### config.mk
export PLATFORM = asap7
export DESIGN_NAME = tkr_event_merge_flat
export DESIGN_NICKNAME = d
export VERILOG_FILES = /design/src/rtl/tkr_event_merge_if.sv /design/src/rtl/tkr_event_merge.sv /design/src/flat_wrapper.sv
export SDC_FILE = /design/constraint.sdc
export NUM_CORES = 1
export LEC_CHECK = 0
export ABC_AREA = 1
export BUFFER_PORTS_ARGS = -buffer_cell BUFx2_ASAP7_75t_R
export CORE_MARGIN = 3
export CORE_UTILIZATION = 50
export CORNER = TC
export CTS_BUF_LIST = BUFx8_ASAP7_75t_R BUFx16f_ASAP7_75t_R
export DETAILED_ROUTE_END_ITERATION = 10
export GPL_TIMING_DRIVEN = 0
export PLACE_DENSITY_LB_ADDON = 0.1
export SLEW_MARGIN = 10
export SYNTH_ARGS = -nofsm -noshare
export SYNTH_HDL_FRONTEND = slang
export SYNTH_SLANG_ARGS = --single-unit
### constraint.sdc
# times in ps, capacitances in fF
create_clock -name Clock -period 925 [get_ports Clock]
set_input_delay 138.75 -clock Clock [delete_from_list [all_inputs] [get_ports Clock]]
set_output_delay 138.75 -clock Clock [all_outputs]
set_load 2 [all_outputs]
### src/rtl/tkr_event_merge_if.sv
// Bundle between the tracker event merger, the per-ASIC serial receivers
// and the downstream consumer of the merged 12-bit word stream.
//
// Output handshake: a word (OutData plus its OutChip/OutFirst/OutLast/OutPrty
// tags) transfers on a rising Clock edge where OutValid && OutReady. Once
// OutValid is high the word and its tags stay stable until that edge, and
// OutValid never drops without a transfer. OutReady may change freely.
interface tkr_event_merge_if #(
  parameter int NCHIPS = 12
);
  // Receiver side
  logic [NCHIPS-1:0]    NotEmpty;
  logic [12*NCHIPS-1:0] ChipData;
  logic [NCHIPS-1:0]    PrtyErrIn;
  logic [NCHIPS-1:0]    Send;
  logic [NCHIPS-1:0]    Strobe;
  // Merged output stream
  logic [11:0]          OutData;
  logic [3:0]           OutChip;
  logic                 OutValid;
  logic                 OutReady;
  logic                 OutFirst;
  logic                 OutLast;
  logic                 OutPrty;

  modport master (
    input  NotEmpty, ChipData, PrtyErrIn, OutReady,
    output Send, Strobe, OutData, OutChip, OutValid, OutFirst, OutLast, OutPrty
  );

  modport slave (
    output NotEmpty, ChipData, PrtyErrIn, OutReady,
    input  Send, Strobe, OutData, OutChip, OutValid, OutFirst, OutLast, OutPrty
  );
endinterface

### src/rtl/tkr_event_merge.sv
// Tracker event merger: once every receiver holds an event, drain one event
// from each receiver in chip order via Send/Strobe and present the words as
// one tagged 12-bit valid/ready stream. Counts events and parity-flagged
// chip headers.
module tkr_event_merge #(
  parameter int NCHIPS = 12
) (
  input  logic              Clock,
  input  logic              Reset,
  tkr_event_merge_if.master bus,
  output logic              Busy,
  output logic [15:0]       EvtCnt,
  output logic [7:0]        PrtyCnt,
  output logic [2:0]        dbg_state_o
);

  typedef enum logic [2:0] {
    ST_IDLE  = 3'd0,
    ST_ISSUE = 3'd1,
    ST_CAPT  = 3'd2,
    ST_HOLD  = 3'd3,
    ST_REL   = 3'd4
  } state_t;

  localparam logic [3:0] LAST_CHIP = 4'(NCHIPS - 1);

  state_t      state_q, state_d;
  logic [3:0]  c_q, c_d;
  logic [3:0]  k_q, k_d;
  logic [4:0]  n_q, n_d;
  logic [11:0] data_q, data_d;
  logic [3:0]  chip_q, chip_d;
  logic        valid_q, valid_d;
  logic        first_q, first_d;
  logic        last_q, last_d;
  logic        prty_q, prty_d;
  logic [15:0] evt_q, evt_d;
  logic [7:0]  pcnt_q, pcnt_d;

  logic [11:0]       chip_word;
  logic              prty_bit;
  logic [4:0]        n_eff;
  logic              last_chip;
  logic [NCHIPS-1:0] send_pulse;
  logic [NCHIPS-1:0] strobe_pulse;

  // Select the current chip's receiver word and parity flag
  always_comb begin
    chip_word = '0;
    prty_bit  = 1'b0;
    for (int i = 0; i < NCHIPS; i++) begin
      if (c_q == 4'(i)) begin
        chip_word = bus.ChipData[12*i +: 12];
        prty_bit  = bus.PrtyErrIn[i];
      end
    end
  end

  // Decode the single Send/Strobe pulse for the current chip from the state
  always_comb begin
    send_pulse   = '0;
    strobe_pulse = '0;
    for (int i = 0; i < NCHIPS; i++) begin
      if (c_q == 4'(i)) begin
        send_pulse[i]   = (state_q == ST_ISSUE) && (k_q == 4'd0);
        strobe_pulse[i] = ((state_q == ST_ISSUE) && (k_q != 4'd0)) ||
                          (state_q == ST_REL);
      end
    end
  end

  // Next-state and datapath updates for the merge sequence
  always_comb begin
    state_d = state_q;
    c_d     = c_q;
    k_d     = k_q;
    n_d     = n_q;
    data_d  = data_q;
    chip_d  = chip_q;
    valid_d = valid_q;
    first_d = first_q;
    last_d  = last_q;
    prty_d  = prty_q;
    evt_d   = evt_q;
    pcnt_d  = pcnt_q;
    // On the header word the word count comes straight from the data.
    n_eff     = (k_q == 4'd0) ? ({1'b0, chip_word[3:0]} + 5'd1) : n_q;
    last_chip = (c_q == LAST_CHIP);

    case (state_q)
      ST_IDLE: begin
        c_d = 4'd0;
        k_d = 4'd0;
        if (&bus.NotEmpty) state_d = ST_ISSUE;
      end
      ST_ISSUE: begin
        state_d = ST_CAPT;
      end
      ST_CAPT: begin
        data_d  = chip_word;
        chip_d  = c_q;
        valid_d = 1'b1;
        if (k_q == 4'd0) begin
          n_d     = n_eff;
          first_d = 1'b1;
          prty_d  = prty_bit;
          if (prty_bit && (pcnt_q != 8'hFF)) pcnt_d = pcnt_q + 8'd1;
        end else begin
          first_d = 1'b0;
        end
        last_d  = ({1'b0, k_q} == (n_eff - 5'd1)) && last_chip;
        state_d = ST_HOLD;
      end
      ST_HOLD: begin
        if (valid_q && bus.OutReady) begin
          valid_d = 1'b0;
          first_d = 1'b0;
          last_d  = 1'b0;
          if ({1'b0, k_q} == (n_q - 5'd1)) begin
            state_d = ST_REL;
          end else begin
            k_d     = k_q + 4'd1;
            state_d = ST_ISSUE;
          end
        end
      end
      ST_REL: begin
        k_d = 4'd0;
        if (last_chip) begin
          evt_d   = evt_q + 16'd1;
          state_d = ST_IDLE;
        end else begin
          c_d     = c_q + 4'd1;
          state_d = ST_ISSUE;
        end
      end
      default: begin
        state_d = ST_IDLE;
      end
    endcase
  end

  // State and datapath registers with synchronous reset
  always_ff @(posedge Clock) begin
    if (Reset) begin
      state_q <= ST_IDLE;
      c_q     <= 4'd0;
      k_q     <= 4'd0;
      n_q     <= 5'd1;
      data_q  <= 12'd0;
      chip_q  <= 4'd0;
      valid_q <= 1'b0;
      first_q <= 1'b0;
      last_q  <= 1'b0;
      prty_q  <= 1'b0;
      evt_q   <= 16'd0;
      pcnt_q  <= 8'd0;
    end else begin
      state_q <= state_d;
      c_q     <= c_d;
      k_q     <= k_d;
      n_q     <= n_d;
      data_q  <= data_d;
      chip_q  <= chip_d;
      valid_q <= valid_d;
      first_q <= first_d;
      last_q  <= last_d;
      prty_q  <= prty_d;
      evt_q   <= evt_d;
      pcnt_q  <= pcnt_d;
    end
  end

  assign bus.Send     = send_pulse;
  assign bus.Strobe   = strobe_pulse;
  assign bus.OutData  = data_q;
  assign bus.OutChip  = chip_q;
  assign bus.OutValid = valid_q;
  assign bus.OutFirst = first_q;
  assign bus.OutLast  = last_q;
  assign bus.OutPrty  = prty_q;
  assign Busy         = (state_q != ST_IDLE);
  assign EvtCnt       = evt_q;
  assign PrtyCnt      = pcnt_q;
  assign dbg_state_o  = state_q;

endmodule

### src/flat_wrapper.sv
// flat-port wrapper written by rule: the top's interface ports become plain ports
module tkr_event_merge_flat 
#(
  parameter int NCHIPS = 12
)
  (Clock, Reset, Busy, EvtCnt, PrtyCnt, dbg_state_o, bus_NotEmpty, bus_ChipData, bus_PrtyErrIn, bus_OutReady, bus_Send, bus_Strobe, bus_OutData, bus_OutChip, bus_OutValid, bus_OutFirst, bus_OutLast, bus_OutPrty);
  tkr_event_merge_if #(.NCHIPS(NCHIPS)) bus_i ();
  input  logic Clock;
  input  logic Reset;
  output logic Busy;
  output logic [15:0] EvtCnt;
  output logic [7:0] PrtyCnt;
  output logic [2:0] dbg_state_o;
  input wire logic [$bits(bus_i.NotEmpty)-1:0] bus_NotEmpty;
  input wire logic [$bits(bus_i.ChipData)-1:0] bus_ChipData;
  input wire logic [$bits(bus_i.PrtyErrIn)-1:0] bus_PrtyErrIn;
  input wire logic [$bits(bus_i.OutReady)-1:0] bus_OutReady;
  output wire logic [$bits(bus_i.Send)-1:0] bus_Send;
  output wire logic [$bits(bus_i.Strobe)-1:0] bus_Strobe;
  output wire logic [$bits(bus_i.OutData)-1:0] bus_OutData;
  output wire logic [$bits(bus_i.OutChip)-1:0] bus_OutChip;
  output wire logic [$bits(bus_i.OutValid)-1:0] bus_OutValid;
  output wire logic [$bits(bus_i.OutFirst)-1:0] bus_OutFirst;
  output wire logic [$bits(bus_i.OutLast)-1:0] bus_OutLast;
  output wire logic [$bits(bus_i.OutPrty)-1:0] bus_OutPrty;
  assign bus_i.NotEmpty = bus_NotEmpty;
  assign bus_i.ChipData = bus_ChipData;
  assign bus_i.PrtyErrIn = bus_PrtyErrIn;
  assign bus_i.OutReady = bus_OutReady;
  assign bus_Send = bus_i.Send;
  assign bus_Strobe = bus_i.Strobe;
  assign bus_OutData = bus_i.OutData;
  assign bus_OutChip = bus_i.OutChip;
  assign bus_OutValid = bus_i.OutValid;
  assign bus_OutFirst = bus_i.OutFirst;
  assign bus_OutLast = bus_i.OutLast;
  assign bus_OutPrty = bus_i.OutPrty;
  tkr_event_merge #(.NCHIPS(NCHIPS)) u_core (.Clock(Clock), .Reset(Reset), .bus(bus_i), .Busy(Busy), .EvtCnt(EvtCnt), .PrtyCnt(PrtyCnt), .dbg_state_o(dbg_state_o));
endmodule
==> key figures, run 1 <==
Clock tree
  • Number of CTS-inserted buffers: 9
  • H-tree levels: 3
  • # hold bufs at CTS: 0
  • CTS root buffer: BUFx8
  • Post-CTS setup buffers: 0
  • CTS Sinks: 60
  • Clk Latency, worst-skew pair: 55 ps
  • Post-CTS Resized: 0
  • Clk pin slew, worst setup/hold paths: 16 ps
  • Clk buf depth: 2
  • CTS tree: built

Finish
  • Share of cells above drive strength 1: 43.0%
  • Fillers: 851
  • Area occupied by multi-input gates: 53.7 um2
  • Ant. Diodes: 0
  • Sequential Area: 17.5 um2
  • Most common cell after layout, fill and taps aside: BUFx2
  • P&R area growth vs syn: 29.2%
  • Most frequent cells in the layout: BUFx2, INVx1, NOR2x1
  • Nets: 1,118

Global route
  • GRT Util Overall: 9.77%
  • GRT overflow: 0
  • Global-route wire length before repair: 4.15 mm
  • Vias in the first global route: 7,236
  • Largest net degree at the start of global routing: 13

Detailed routing
  • M2 wire length: 836 um
  • WL M4: 624 um
  • DRC: 0
  • Via count: 7,503
  • DR WL/cell: 2.76 um
  • Routed Antenna Nets: 0
  • Total Wirelength: 2.88 mm
  • Vias per cell: 7.20
  • Routed wl M3: 1.17 mm
  • Drt pass-1 iters: 4
  • Drt initial violations: 204

STA
  • Setup violations, final: 0
  • RSZ-0062 raised after global routing: false
  • Setup TNS: 0 ps
  • Worst Max-Slew Pin Slew: 114 ps
  • Final Critical Period: 522 ps
  • Fmax achieved: 1920 MHz
  • Setup Skew: 4.16 ps
  • Relative max-transition margin: 64.5%
  • Final period util: 56.4%
  • Final hold violation count: 0
  • Max-slew violations: 0
  • Final Worst Setup Slack: 403 ps

Floorplanning
  • Initial Utilization: 52.0%
  • Core Area: 152 um2
  • Top-Level Pins: 243
  • Die area: 345 um2
  • Row count: 45
  • Die W: 18.6 um
  • Die Ht: 18.6 um

Worst setup path
  • Startpoint Class: flop
  • Worst-path maximum fanout: 10
  • Data required time of the worst path: 786 ps
  • Worst EP arrival: 383 ps
  • Crit end category: output pin
  • CP Class: reg2out

Flow run
  • Max-cap violations: 0

Synth
  • Top_reg_cell synth: DFFHQNx1
  • Synth warn: 1
  • Syn_area_per_cell: 0.114 um2
  • Mapped cell area: 79.2 um2
  • Async S/R FF share, synth: 0%
  • Yosys reg bits: 60
  • Cells after synthesis: 694
  • Synth unique cells: 36
  • Sequential area share after synthesis: 22.1%
  • Mapped Nets: 865

Placement
  • Final RePlAce weighted congestion: 0.621
  • Post-Place Setup Slack: 462 ps
  • Hpwl dp: 2.51 mm
  • I/O Buffers: 242

Power
  • Tot Pwr: 0.000268 W
  • Pleak: 99.0 nW
  • Peak VDD IR: 889 uV
  • PD cells: 2620 nW/um2

Status
  • Run status: complete, no violations

Min path
  • Min-Delay Path Class: reg2reg
-- cells by family (layout without fill, tap and decap cells) --
family,after synthesis,in the layout,synth area share (%)
AO/OA/AOI/OAI,178,178,26.9
buffers and inverters,148,406,10.1
AND/OR/NAND/NOR,301,301,39.5
flip-flops,60,60,22.1
XOR/XNOR,7,7,1.42
-- critical path, cell delays in order, from the launching register on --
cell and delay [ps]:
DFFHQNx1 50, BUFx2 30, AND2x2 26, AND3x1 43, BUFx2 49, BUFx2 48
NAND2x1 36, NOR2x1 17, BUFx2 25
-- routing by layer --
metal	part of all wire (%)	up-vias	global-route usage, %
M1	-	2853	-
M6	0	0	0
M3	41	621	17.0
M4	22	146	9.84
M7	0	-	0
M5	8.5	0	5.27
M2	29	3883	16.7
-- stage by stage --
stage | cells | cell area, um2 | hold slack (ps) | util (%)
final | 1042 | 102 | 52.7 | 67.3
after global routing | 1042 | 102 | 54.7 | 67.3
after CTS | 1042 | 102 | 53.1 | 67.3
after detailed placement | 1026 | 99.5 | 53.0 | 65.4
after global placement | 1026 | 99.5 | 52.6 | 65.4
after floorplan | 694 | 79.2 | 51.4 | -
-- area by class of cell --
cell class | instances | area share (%)
buffer | 32 | 2.66
timing repair buffer | 242 | 17.2
sequential | 60 | 17.1
multi-input combinational | 486 | 52.4
clock buffer | 12 | 2.48
clock inverter | 4 | 0.356
inverter | 116 | 5.17
tap | 90 | 2.56
-- sequential cells by signal, indices dropped and copies added, names as in the netlist --
signal / count
u_core.c_q: 4
u_core.bus.OutLast: 1
u_core.bus.OutPrty: 1
u_core.bus.OutFirst: 1
u_core.n_q: 5
u_core.bus.OutValid: 1
u_core.k_q: 4
u_core.bus.OutChip: 4
u_core.PrtyCnt: 8
u_core.bus.OutData: 12
u_core.dbg_state_o: 3
u_core.EvtCnt: 16
-- synth_stat cells, types with 6 or more instances --
master / number / share of area (%)
OA21x2: 33 / 4.3
AOI221x1: 6 / 1.5
BUFx2: 21 / 1.9
AOI21x1: 24 / 3.5
OR3x1: 7 / 0.77
NOR3x1: 15 / 3.0
AND2x2: 40 / 4.4
AND4x1: 7 / 0.90
AO221x1: 17 / 3.1
NOR2x1: 76 / 8.4
AO21x1: 37 / 4.1
NOR2x2: 10 / 1.8
INVx1: 108 / 6.0
AO32x1: 23 / 3.4
OAI21x1: 12 / 1.8
AOI211x1: 10 / 2.2
NAND2x1: 67 / 7.4
AOI22x1: 9 / 1.7
BUFx3: 7 / 0.77
NAND2x2: 11 / 2.0
XOR2x2: 6 / 1.2
NAND3x1: 32 / 6.5
DFFHQNx1: 60 / 22
AND3x1: 27 / 3.0
-- power by group --
| group | switching, W | total [W] | internal (W) |
|---|---|---|---|
| registers | 0.00000335 | 0.0000905 | 0.0000872 |
| logic | 0.0000460 | 0.0000858 | 0.0000398 |
| clock network | 0.0000346 | 0.0000918 | 0.0000572 |
| total | 0.0000839 | 0.000268 | 0.000184 |
-- final timing paths --
kind	start	end	slack (ps)	depth (start not counted)
worst max register to register	u_core.c_q[0]$_SDFFE_PP0P_	u_core.bus.OutLast$_SDFFE_PP0P_	481	17
worst min-delay path	u_core.PrtyCnt[3]$_SDFFE_PP0P_	u_core.PrtyCnt[3]$_SDFFE_PP0P_	53	1
worst min register to register	u_core.PrtyCnt[3]$_SDFFE_PP0P_	u_core.PrtyCnt[3]$_SDFFE_PP0P_	53	1
worst max-delay path	u_core.k_q[1]$_SDFFE_PP0P_	bus_Send[4]	403	8
Note: power is estimated with default switching activity, not from simulation.
==> run 2: changes to the inputs <==
CORE_UTILIZATION = 46   (was 50)
clock period = 430 ps   (was 925 ps; I/O delays follow)
==> run 2 against run 1 <==
Clock skew down 1.2 ps. Highest routed layer is now M6. Critical path depth up 8. Largest power group is now sequential cells. Critical path type is now reg2reg. Routed wire length down 1.9%. Non-clock buffer count up 24. Setup slack worse by 390 ps.
==> key figures, run 2 (synthesis results as in run 1) <==
Floorplanning
  • Die W: 19.1 um
  • Top-Level Pins: 243
  • Die area: 366 um2
  • Initial Utilization: 47.8%
  • Core Area: 166 um2
  • Row count: 47
  • Die Ht: 19.1 um

Detailed routing
  • Total Wirelength: 2.82 mm
  • Vias per cell: 6.83
  • DR WL/cell: 2.64 um
  • Drt initial violations: 139
  • WL M4: 553 um
  • Routed Antenna Nets: 0
  • Via count: 7,311
  • Routed wl M3: 1.10 mm
  • M2 wire length: 876 um
  • DRC: 0
  • Drt pass-1 iters: 4

Worst setup path
  • CP max stage cell: DFFHQNx1
  • Startpoint Class: flop
  • Largest stage delay, worst path: 54 ps
  • Worst EP arrival: 460 ps
  • Data required time of the worst path: 472 ps
  • Flop2flop setup slack: 12 ps
  • CP Class: reg2reg
  • Number of cells on the worst reg-to-reg path: 16
  • Reg2reg start: u_core.c_q[1]$_SDFFE_PP0P_
  • Crit-path cells: BUFx6f, NOR2x2, INVx5, NOR2x2, NAND2x2, NOR2x2, NAND2x2, NOR2x2, AND3x2, AND3x2, NAND2x2, NOR2x2, INVx2, OR3x1, NAND2x1, AND3x2
  • Worst path most repeated cell: NOR2x2
  • Worst-path maximum fanout: 9
  • Reg2reg end: u_core.EvtCnt[11]$_SDFFE_PP0P_
  • Crit end category: flop

Placement
  • Hpwl dp: 2.42 mm
  • Post-Place Setup Slack: -18.3 ps
  • I/O Buffers: 242
  • Final RePlAce weighted congestion: 0.566

STA
  • Final Critical Period: 418 ps
  • Relative max-transition margin: 74.5%
  • Final Worst Setup Slack: 11.9 ps
  • Setup violations, final: 0
  • Fmax achieved: 2390 MHz
  • Max-slew violations: 0
  • Final hold violation count: 0
  • Setup Skew: 3.01 ps
  • Final period util: 97.2%
  • Setup TNS: 0 ps
  • RSZ-0062 raised after global routing: true
  • Worst Max-Slew Pin Slew: 81.7 ps

Global route
  • Largest net degree at the start of global routing: 13
  • GRT overflow: 0
  • Vias in the first global route: 6,747
  • Global-route wire length before repair: 3.96 mm
  • GRT Util Overall: 8.92%

Clock tree
  • Clk buf depth: 2
  • CTS tree: built
  • H-tree levels: 3
  • # hold bufs at CTS: 0
  • CTS root buffer: BUFx8
  • Clk pin slew, worst setup/hold paths: 16 ps
  • Clk Latency, worst-skew pair: 54 ps
  • Number of CTS-inserted buffers: 9
  • CTS Sinks: 60

Finish
  • Most common cell after layout, fill and taps aside: BUFx2
  • Nets: 1,142
  • Ant. Diodes: 0
  • Max reg flops: 16
  • P&R area growth vs syn: 32.9%
  • Share of cells above drive strength 1: 45.4%
  • Most frequent cells in the layout: BUFx2, INVx1, NOR2x1

Flow run
  • Max-cap violations: 0

Power
  • Peak VDD IR: 2150 uV
  • Pleak: 106 nW
  • PD cells: 5350 nW/um2

Min path
  • Hold endpoint: u_core.bus.OutData[9]$_SDFFE_PP0P_
  • Worst hold stages: 3
  • Hold path start: bus_ChipData[45]
  • Min-Delay Path Class: in2reg

Status
  • Run status: complete, no violations
==> run 2: how the worst max path moves through the flow <==
stage               slack, ps                               to  cells past startpoint                        from
finish                     12   u_core.EvtCnt[11]$_SDFFE_PP0P_                     16  u_core.c_q[1]$_SDFFE_PP0P_
global route               -2  u_core.bus.OutLast$_SDFFE_PP0P_                     18  u_core.c_q[0]$_SDFFE_PP0P_
CTS                      -0.4   u_core.PrtyCnt[2]$_SDFFE_PP0P_                     15  u_core.c_q[0]$_SDFFE_PP0P_
detailed placement        -18  u_core.bus.OutLast$_SDFFE_PP0P_                     17  u_core.c_q[0]$_SDFFE_PP0P_
global placement          -18  u_core.bus.OutLast$_SDFFE_PP0P_                     17  u_core.c_q[0]$_SDFFE_PP0P_
floorplan                  25   u_core.EvtCnt[11]$_SDFFE_PP0P_                     15  u_core.c_q[3]$_SDFFE_PP0P_
==> run 2: through the flow <==
step / utilization (%) / instance area (um2) / std cells / total power (W) / hold WS [ps]
finish: 63.5 / 105 / 1070 / 0.000563 / 44.7
CTS: 62.0 / 103 / 1049 / 0.000564 / 43.0
global placement: 60.1 / 99.6 / 1030 / 0.000384 / 52.6
detailed placement: 60.1 / 99.6 / 1030 / 0.000385 / 53.2
global route: 63.5 / 105 / 1070 / 0.000580 / 44.8
floorplan: - / 79.2 / 694 / 0.000328 / 51.4
==> run 2: report_power, final <==
group / internal (W) / switching, W / total (W) / leakage, nW
logic: 0.0000869 / 0.0000993 / 0.000186 / 88.7
registers: 0.000188 / 0.00000720 / 0.000195 / 13.2
clock network: 0.000108 / 0.0000739 / 0.000182 / 3.71
==> run 2: routing by layer <==
layer	GRT usage (%)	up-vias	part of all wire [%]
M7	0	-	0
M6	0	0	0.11
M5	5.67	4	10
M4	8.32	170	20
M3	15.0	507	39
M2	15.6	3729	31
M1	-	2901	-
==> run 2: critical path: cells and delay by family, from the launching register on <==
| kind | cells | cell delay (ps) |
|---|---|---|
| AND/OR/NAND/NOR | 13 | 289 |
| buffers and inverters | 3 | 56 |
| flip-flops | 1 | 54 |
==> run 2: what timing repair did <==
action,4_1_cts,5_1_grt
setup buffers,3,21
setup endpoints to repair,8,14
resized for setup,5,17
pin swaps,1,9
==> run 2: cell type report <==
class / instances / area (um2)
tap: 94 / 2.74
fill: 1043 / 60.6
inverter: 116 / 5.32
clock buffer: 11 / 2.22
timing repair buffer: 266 / 19.9
multi-input combinational: 486 / 54.2
buffer: 32 / 2.99
sequential: 60 / 17.5
clock inverter: 5 / 0.452
==> run 3: changes to the inputs <==
CELL_PAD_IN_SITES_DETAIL_PLACEMENT = 1   (was default)
CELL_PAD_IN_SITES_GLOBAL_PLACEMENT = 2   (was default)
CORE_UTILIZATION = 27   (was 46)
==> run 3 against run 2 <==
Final area increased by 2.4%. Hold slack got worse by 2.1 ps. Sequential share of layout area shrank 0.39 points. Via count hardly changed. Non-clock buffer count rose by 11. Final cell count up 3.8%.
==> key figures, run 3 (synthesis results as in run 1) <==
STA
  • Final Critical Period: 414 ps
  • Fmax achieved: 2410 MHz
  • Worst Max-Slew Pin Slew: 85.6 ps
  • RSZ-0062 raised after global routing: true
  • Max-slew violations: 0
  • Relative max-transition margin: 73.2%
  • Final hold violation count: 0
  • Setup Skew: 3.37 ps
  • Final period util: 96.4%
  • Setup violations, final: 0

Floorplanning
  • Row count: 62
  • Die area: 535 um2
  • Die W: 23.1 um
  • Initial Utilization: 27.7%
  • Core Area: 286 um2
  • Top-Level Pins: 243
  • Die Ht: 23.1 um

Detailed routing
  • WL M4: 623 um
  • DR WL/cell: 3.05 um
  • Routed Antenna Nets: 0
  • Total Wirelength: 3.39 mm
  • Drt initial violations: 96
  • Drt pass-1 iters: 4
  • Via count: 7,313
  • DRC: 0
  • Routed wl M3: 1.30 mm
  • M2 wire length: 1.22 mm
  • Vias per cell: 6.58

Global route
  • Vias in the first global route: 7,215
  • Largest net degree at the start of global routing: 13
  • Global-route wire length before repair: 4.71 mm
  • GRT overflow: 0
  • GRT Util Overall: 7.44%

Worst setup path
  • Top delay family on crit path: simple AND/OR/NAND/NOR gates
  • Buf+Inv Stages, Crit Path: 4
  • Worst-path maximum fanout: 10
  • Reg2reg start: u_core.c_q[2]$_SDFFE_PP0P_
  • Crit-path cells: BUFx6f, INVx3, NAND2x2, NOR2x1, BUFx4f, AO32x1, AO21x1, OR3x1, NOR2x1, NOR2x1, AND2x2, BUFx3, AO21x1, NAND2x1, NOR2x1
  • Flop2flop setup slack: 16 ps
  • Data required time of the worst path: 478 ps
  • Reg2reg end: u_core.PrtyCnt[2]$_SDFFE_PP0P_
  • CP Class: reg2reg
  • Number of cells on the worst reg-to-reg path: 15
  • Crit end category: flop
  • Worst path most repeated cell: NOR2x1
  • Startpoint Class: flop
  • Largest stage delay, worst path: 54 ps
  • Worst EP arrival: 462 ps
  • CP max stage cell: DFFHQNx1

Clock tree
  • Number of CTS-inserted buffers: 9
  • CTS Sinks: 60
  • Clk Latency, worst-skew pair: 54 ps
  • CTS root buffer: BUFx8
  • Clk buf depth: 2
  • Clk pin slew, worst setup/hold paths: 17 ps
  • H-tree levels: 3
  • CTS tree: built

Finish
  • Most frequent cells in the layout: BUFx2, INVx1, NOR2x1
  • Max reg flops: 16
  • Nets: 1,153
  • P&R area growth vs syn: 36.1%
  • Share of cells above drive strength 1: 46.6%
  • Ant. Diodes: 0
  • Non-filler instance count after layout: 1,111
  • Most common cell after layout, fill and taps aside: BUFx2

Power
  • PD cells: 5410 nW/um2
  • Tot Pwr: 0.000584 W
  • Pleak: 109 nW
  • Peak VDD IR: 1720 uV

Placement
  • Inst Count DP: 1,060
  • I/O Buffers: 242
  • Hpwl dp: 2.91 mm
  • Final RePlAce weighted congestion: 0.568

Min path
  • Hold endpoint: u_core.EvtCnt[3]$_SDFFE_PP0P_
  • Hold path start: Reset
  • Min-Delay Path Class: in2reg
  • Worst hold stages: 3

Flow run
  • Max-cap violations: 0

Status
  • Run status: complete, no violations
run 3: timing repair:
item / in CTS / in global routing
endpoints found under the setup margin: 19 / 20
gates resized for setup: 18 / 14
hold buffers: 0 / 0
pin swaps: 7 / 12
setup buffers: 10 / 25
run 3: routing by layer:
metal	vias to the layer above	part of all wire [%]	track usage (%)
M7	-	0	0
M6	0	0	0
M5	2	7.2	3.40
M4	123	18	7.35
M3	390	38	12.1
M2	3875	36	14.3
M1	2923	-	-
run 3: metrics by stage:
| step | TNS (ps) | instance area (um2) | utilization [%] | setup WS (ps) | hold WS, ps |
|---|---|---|---|---|---|
| after detailed placement | -80.4 | 100 | 35.2 | -25.6 | 53.9 |
| final | 0 | 108 | 37.7 | 15.7 | 42.6 |
| after global placement | -81.5 | 100 | 35.2 | -24.4 | 53.2 |
| after CTS | 0 | 105 | 36.8 | 1.99 | 41.8 |
| after global routing | -4.64 | 108 | 37.7 | -4.56 | 43.6 |
| after floorplan | 0 | 79.2 | - | 24.5 | 51.4 |
run 3: area by class of cell:
class	instances	area (um2)
fillers	1938	178
multi-input cells	486	54.4
repair buffers	277	21.0
flip-flops and latches	60	17.5
inverters	116	5.35
well taps	124	3.62
plain buffers	32	3.08
clock buffers	12	2.54
clock inverters	4	0.365
run 3: where the power goes:
group	internal, W	switching [W]
clock network	0.000123	0.0000764
logic	0.0000877	0.000102
registers	0.000187	0.00000715
total	0.000398	0.000185
run 3: worst min-delay path: cells and delay by family:
kind            cells  cell delay, ps
compound gates      1              17
buf+inv             1              20
simple gates        1               8
run 3: worst max path at each step:
| stage | startpoint | to | slack, ps | depth (start not counted) |
|---|---|---|---|---|
| floorplan | u_core.c_q[3]$_SDFFE_PP0P_ | u_core.EvtCnt[11]$_SDFFE_PP0P_ | 25 | 15 |
| finish | u_core.c_q[2]$_SDFFE_PP0P_ | u_core.PrtyCnt[2]$_SDFFE_PP0P_ | 16 | 15 |
| global placement | u_core.c_q[0]$_SDFFE_PP0P_ | u_core.bus.OutLast$_SDFFE_PP0P_ | -24 | 17 |
| detailed placement | u_core.c_q[0]$_SDFFE_PP0P_ | u_core.bus.OutLast$_SDFFE_PP0P_ | -26 | 17 |
| CTS | u_core.c_q[3]$_SDFFE_PP0P_ | u_core.bus.OutLast$_SDFFE_PP0P_ | 2 | 18 |
| global route | u_core.c_q[1]$_SDFFE_PP0P_ | u_core.bus.OutLast$_SDFFE_PP0P_ | -5 | 19 |
